### config.mk
export PLATFORM = ihp-sg13g2
export DESIGN_NAME = id_ex_stage
export DESIGN_NICKNAME = d
export VERILOG_FILES = /design/src/rtl/riscv_pkg.sv /design/src/rtl/fwd_mux.sv /design/src/rtl/id_ex_stage.sv
export SDC_FILE = /design/constraint.sdc
export NUM_CORES = 1
export LEC_CHECK = 0
export BUFFER_PORTS_ARGS = -buffer_cell sg13g2_buf_4
export CAP_MARGIN = 20
export CORE_ASPECT_RATIO = 0.6
export CORE_UTILIZATION = 56
export DETAILED_ROUTE_END_ITERATION = 10
export PLACE_DENSITY_LB_ADDON = 0.12
export SLEW_MARGIN = 10
export SYNTH_ARGS = -nofsm -noshare
export SYNTH_HDL_FRONTEND = slang
export SYNTH_SLANG_ARGS = --single-unit
### constraint.sdc
create_clock -name clk -period 2.7 [get_ports clk]
set_clock_uncertainty 0.15 [all_clocks]
set_input_delay 0.27 -clock clk [delete_from_list [all_inputs] [get_ports clk]]
set_output_delay 0.27 -clock clk [all_outputs]
set_load 0.02 [all_outputs]
### src/rtl/riscv_pkg.sv
// Shared encodings for the ID/EX stage: ALU opcodes, forward-select codes, ctrl bit positions.
package riscv_pkg;
  typedef enum logic [3:0] {
    ALU_AND  = 4'b0000,
    ALU_OR   = 4'b0001,
    ALU_ADD  = 4'b0010,
    ALU_SUB  = 4'b0110,
    ALU_COMP = 4'b1000
  } alu_op_e;

  typedef enum logic [1:0] {
    FWD_REG = 2'b00,
    FWD_WB  = 2'b01,
    FWD_MEM = 2'b10
  } fwd_sel_e;

  // ctrl = {regwrite, memread, memwrite, memtoreg}
  localparam int CTRL_REGWRITE = 3;
  localparam int CTRL_MEMREAD  = 2;
  localparam int CTRL_MEMWRITE = 1;
  localparam int CTRL_MEMTOREG = 0;
endpackage

### src/rtl/fwd_mux.sv
// One-operand RAW bypass: EX/MEM beats MEM/WB, x0 is never bypassed.
module fwd_mux
  import riscv_pkg::*;
#(
  parameter int XLEN = 32,
  parameter int RA_W = 5
) (
  input  logic [RA_W-1:0] src,
  input  logic [XLEN-1:0] reg_data,
  input  logic            mem_regwrite,
  input  logic [RA_W-1:0] mem_rd,
  input  logic [XLEN-1:0] mem_result,
  input  logic            wb_regwrite,
  input  logic [RA_W-1:0] wb_rd,
  input  logic [XLEN-1:0] wb_result,
  output logic [XLEN-1:0] fwd_data,
  output fwd_sel_e        sel
);
  always_comb begin
    sel = FWD_REG;
    if (src != '0) begin
      if (mem_regwrite && mem_rd == src)     sel = FWD_MEM;
      else if (wb_regwrite && wb_rd == src)  sel = FWD_WB;
    end
    case (sel)
      FWD_MEM: fwd_data = mem_result;
      FWD_WB:  fwd_data = wb_result;
      default: fwd_data = reg_data;
    endcase
  end
endmodule

### src/rtl/id_ex_stage.sv
// ID/EX pipeline register with operand forwarding, load-use bubble insertion and flush.
module id_ex_stage
  import riscv_pkg::*;
#(
  parameter int XLEN  = 32,
  parameter int RA_W  = 5,
  parameter int CNT_W = 16
) (
  input  logic             clk,
  input  logic             rst_n,
  input  logic             id_valid,
  output logic             id_ready,
  input  logic [RA_W-1:0]  id_rs1_addr,
  input  logic [RA_W-1:0]  id_rs2_addr,
  input  logic [RA_W-1:0]  id_rd_addr,
  input  logic [XLEN-1:0]  id_rs1_data,
  input  logic [XLEN-1:0]  id_rs2_data,
  input  logic [XLEN-1:0]  id_imm,
  input  logic [3:0]       id_alucontrol,
  input  logic             id_alusrc,
  input  logic [3:0]       id_ctrl,
  input  logic             flush,
  input  logic             ex_ready,
  input  logic             mem_regwrite,
  input  logic [RA_W-1:0]  mem_rd,
  input  logic [XLEN-1:0]  mem_result,
  input  logic             wb_regwrite,
  input  logic [RA_W-1:0]  wb_rd,
  input  logic [XLEN-1:0]  wb_result,
  output logic             ex_valid,
  output logic [XLEN-1:0]  ex_in1,
  output logic [XLEN-1:0]  ex_in2,
  output logic [XLEN-1:0]  ex_inimm,
  output logic             ex_alusrc,
  output logic [3:0]       ex_alucontrol,
  output logic [3:0]       ex_ctrl,
  output logic [RA_W-1:0]  ex_rd,
  output logic [CNT_W-1:0] stall_cnt
);
  // index 0 = rs1, index 1 = rs2
  logic [1:0][RA_W-1:0] rs_addr;
  logic [1:0][XLEN-1:0] rs_data;
  logic [1:0][XLEN-1:0] fwd;
  logic [1:0][RA_W-1:0] id_rs_addr;
  logic [1:0][XLEN-1:0] id_rs_data;
  fwd_sel_e             sel [2];
  logic                 load_use;

  assign id_rs_addr = {id_rs2_addr, id_rs1_addr};
  assign id_rs_data = {id_rs2_data, id_rs1_data};

  for (genvar g = 0; g < 2; g++) begin : g_fwd
    fwd_mux #(.XLEN(XLEN), .RA_W(RA_W)) u_fwd (
      .src          (rs_addr[g]),
      .reg_data     (rs_data[g]),
      .mem_regwrite (mem_regwrite),
      .mem_rd       (mem_rd),
      .mem_result   (mem_result),
      .wb_regwrite  (wb_regwrite),
      .wb_rd        (wb_rd),
      .wb_result    (wb_result),
      .fwd_data     (fwd[g]),
      .sel          (sel[g])
    );
  end

  assign ex_in1 = fwd[0];
  assign ex_in2 = fwd[1];

  // rs2 only matters when the ALU actually reads the register path
  assign load_use = ex_valid && ex_ctrl[CTRL_MEMREAD] && (ex_rd != '0) && id_valid &&
                    ((ex_rd == id_rs1_addr) || ((ex_rd == id_rs2_addr) && !id_alusrc));
  assign id_ready = flush || (ex_ready && !load_use);

  always_ff @(posedge clk or negedge rst_n) begin
    if (!rst_n) begin
      ex_valid      <= 1'b0;
      rs_addr       <= '0;
      rs_data       <= '0;
      ex_inimm      <= '0;
      ex_alusrc     <= 1'b0;
      ex_alucontrol <= 4'b0000;
      ex_ctrl       <= '0;
      ex_rd         <= '0;
      stall_cnt     <= '0;
    end else if (flush) begin
      ex_valid <= 1'b0;
      ex_ctrl  <= '0;
    end else if (!ex_ready) begin
      // Capture any producer seen during the hold so it survives its retirement
      for (int i = 0; i < 2; i++)
        if (sel[i] != FWD_REG) rs_data[i] <= fwd[i];
    end else if (load_use) begin
      ex_valid <= 1'b0;
      ex_ctrl  <= '0;
      if (stall_cnt != '1) stall_cnt <= stall_cnt + 1'b1;
    end else if (id_valid) begin
      ex_valid      <= 1'b1;
      rs_addr       <= id_rs_addr;
      rs_data       <= id_rs_data;
      ex_inimm      <= id_imm;
      ex_alusrc     <= id_alusrc;
      ex_alucontrol <= id_alucontrol;
      ex_ctrl       <= id_ctrl;
      ex_rd         <= id_rd_addr;
    end else begin
      ex_valid <= 1'b0;
      ex_ctrl  <= '0;
    end
  end
endmodule

==> results.md <==
- Status: complete, but fails checks
- Failing checks: max-fanout violations
- Hold-critical path depth: 4
- Syn_nets: between 1000 and 1500
- Hold worst-path end: rs_data[54]
- Lkg Pwr: 446 nW
- WL/cell: 40.2 um
- Die width: 244 um
- Metal3 usage: 26.4%
- CP Buf/Inv Count: 3
- Simple-Gate Fraction of Synth Area: 12.4%
- Clock buffer depth: 3
- Max Freq: 377 MHz
- # port buffers: 328
- Sink Count: 137
- Proportion of layout cells with a drive suffix above 1: 30.2%
- DRC: 0
- Initial antenna violation count: 1
- CP max stage delay: 0.31 ns
- Synth warn: 1
- Switching power total: 1.89 mW
- Final Cell Area: 22100 um2
- DRT Wirelength: roughly 54 mm
- Clk root buf: buf_8
- Worst skew pair latency: 0.37 ns
- CTS tree: done
- Ports: 329
- RSZ-0062 raised after global routing: no
- All-layer global routing usage: 17.8%
- Rows: 32
- GPL Wtd Cong: ~0.58
- N_diodes: 0
- Die height: around 160 um
- Worst R2R End: ex_rd[4]
- Vias in the first global route: around 9500
- Worst Setup Path Type: register to output pin
- Mapped Cells: between 800 and 900
- Metal2 Usage GRT: approximately 44%
- Family with the most delay on the worst path: buffers and inverters
- Post-synthesis mux area share: 14.2%
- WP data arrival: ~2.2 ns
- Synthesized area: 14700 um2
- Max-fanout violation count: 1
- Fin. max-slew vios: 0
- Largest net degree at the start of global routing: 17
- Initial core utilization: 58.2%
- Crit start category: register
- Clock slew at reported path FFs: approximately 0.030 ns
- Placed instance area: 19500 um2
- Remaining Overflow, GRT: 0
- Nets@finish: 1533
- Grt Metal4 use: 2.05%
- Final Hold Vio Count: 0
- Cell Pwr Density: around 350 nW/um2
- N_taps: 0
- Starting DRT DRC Count: 1017
- Worst setup EP type: output pin
- Via count: 9469
- Post-DR vias/cell: just over 7
- Hold Path Class: primary input to register
- Final period utilization: 98.3%
- Register area share after synthesis: 45.8%
- Cell breakdown of the critical path: xor2_1 -> nor4_1 -> and3_1 -> buf_1 -> buf_1 -> a22oi_1 -> o21ai_1 -> buf_4
- Routed Antenna Nets: 0
- Area of the multi-input gates: ~6900 um2
- TritonRoute pass-1 iters: 5
- Largest family of logic cells by synthesized area: compound AO/OA/AOI/OAI gates
- CTS H-tree depth: 5
- Synth Area per Inst: 17.2 um2
- Post-synthesis compound-gate area fraction: between 10% and 20%
- R2R Setup Slk: about 0.29 ns
- Post-detail-place hpwl: ~35 mm
- Switching Fraction: approximately a quarter
- Final setup violation count: 0
- Worst-Margin Slew: 0.531 ns
- First-pass GRT wire length: 77.8 mm
- Syn-to-layout area delta: 50.6%
- Worst vdd ir: roughly 9 mV
- Sequential share of power: between 40 and 50%
- Clock Power Share: 34.1%
- Synthesis-stage register bit count: 137
- Post-synth top flop: dfrbpq_1
- Max-slew headroom: 78.8%
- Die Area: 39100 um2
- Setup Total Neg Slack: 0 ns
- Critical path fanouts, max: 8
- Final Critical Period: 2.65 ns
- CTS Buf Count: 49
- Hold path startpoint: id_rs2_data[22]
- Critical R2R Launch: ex_rd[4]
- Int Power: 5.78 mW
- Fillers: 750
- Register area: approximately 6700 um2
- Core ar.: 25200 um2
- Max cap viols: 0
- Distinct cell type count after synthesis: 33
- Slowest CP cell: and3_1
- GR peak layer: Metal2
- Req. time, crit path: 2.28 ns
- R2R cell count: 8
- XOR/XNOR share of the synthesized area: 4.26%
- Most frequent CP cell: buf_1
- Combinational power share: 22.3%
==> through the flow <==
step / cells / hold slack [ns] / util [%] / worst slack (ns) / total power, mW
2_1_floorplan: 854 / 0.134 / - / 0.978 / 4.02
3_3_place_gp: 1219 / 0.129 / 77.4 / 0.409 / 4.86
3_5_place_dp: 1219 / 0.145 / 77.4 / 0.312 / 4.89
4_1_cts: 1337 / 0.00662 / 87.5 / 0.128 / 7.50
5_1_grt: 1339 / 0.0198 / 87.6 / 0.00313 / 7.88
6_report: 1339 / 0.0429 / 87.6 / 0.0462 / 7.67
==> cells in the final DEF (no fill, tap or decap), types with 13 or more instances in the layout <==
| cell | n |
|---|---|
| dfrbpq_1 | 137 |
| buf_8 | 33 |
| nand2_1 | 77 |
| xnor2_1 | 13 |
| xor2_1 | 30 |
| mux2_1 | 114 |
| nor2_1 | 69 |
| a22oi_1 | 65 |
| dlygate4sd3_1 | 60 |
| a221oi_1 | 62 |
| buf_4 | 329 |
| buf_2 | 15 |
| buf_1 | 94 |
| buf_16 | 16 |
| o21ai_1 | 73 |
| inv_1 | 78 |
==> state kept, by name (all words and copies together), names as in the netlist, 4 cells and up <==
signal,count
rs_data,64
ex_rd,5
ex_inimm,32
stall_cnt,16
ex_alucontrol,4
rs_addr,10
ex_ctrl,4
==> worst min-delay path, stage by stage <==
cell and delay, ns:
buf_4 0.06, nor2_1 0.05, a221oi_1 0.04, mux2_1 0.11
==> cells in the mapped netlist, types with 6 or more instances <==
library cell | n | area [um2]
nor2b_1 | 8 | 72.6
nand3_1 | 7 | 63.5
xnor2_1 | 13 | 189
inv_1 | 69 | 376
buf_2 | 18 | 163
dfrbpq_1 | 137 | 6710
and3_1 | 8 | 102
buf_1 | 35 | 254
nand2_1 | 77 | 559
o21ai_1 | 73 | 662
nor2_1 | 70 | 508
xor2_1 | 30 | 435
buf_4 | 13 | 189
mux2_1 | 114 | 2070
and2_1 | 6 | 54.4
a22oi_1 | 65 | 705
a221oi_1 | 62 | 900
==> kinds of logic (layout without fill, tap and decap cells) <==
group,count (synthesis),in the layout
buffers and inverters,140,625
xor gates and xnor gates,43,43
and+or+nand+nor,214,214
muxes,115,115
DFF,137,137
AOI/OAI and AO/OA,205,205
==> metal layers <==
| metal | wire, um | up-vias |
|---|---|---|
| Metal5 | 543 | - |
| Metal3 | 22000 | 797 |
| Metal2 | 25900 | 4475 |
| Metal4 | 5370 | 74 |
| Metal1 | - | 4123 |
==> power by group through the flow <==
stage               logic, mW  registers, mW  clock network [mW]
finish                   1.71           3.34                2.62
floorplan               0.685           3.34                   0
global placement         1.54           3.32                   0
global route             1.80           3.36                2.71
CTS                      1.65           3.31                2.54
detailed placement       1.57           3.32                   0
==> layout make-up <==
class	count	area share, %
clock buffer	49	6.81
clock inverter	9	0.222
inverter	69	1.70
multi-input combinational	577	31.1
sequential	137	30.4
timing repair buffer	498	29.8
==> how the worst max path moves through the flow <==
stage | slack (ns) | from | cells past startpoint | to
after floorplan | 0.98 | mem_rd[2] | 8 | ex_in2[10]
after global placement | 0.41 | id_rs2_addr[2] | 9 | rs_data[25]
after detailed placement | 0.31 | id_rs2_addr[1] | 9 | ex_alucontrol[1]
after CTS | 0.13 | rs_addr[0] | 9 | ex_in1[26]
after global routing | 0.003 | rs_addr[6] | 8 | ex_in2[26]
final | 0.05 | rs_addr[6] | 8 | ex_in2[26]
==> repair_timing <==
item	CTS	global route
hold buffers	60	0
setup endpoints to repair	0	14
gates resized for setup	0	6
hold endpoints to repair	59	0
setup buffers	0	2
Power figures use the tool's default switching activity.
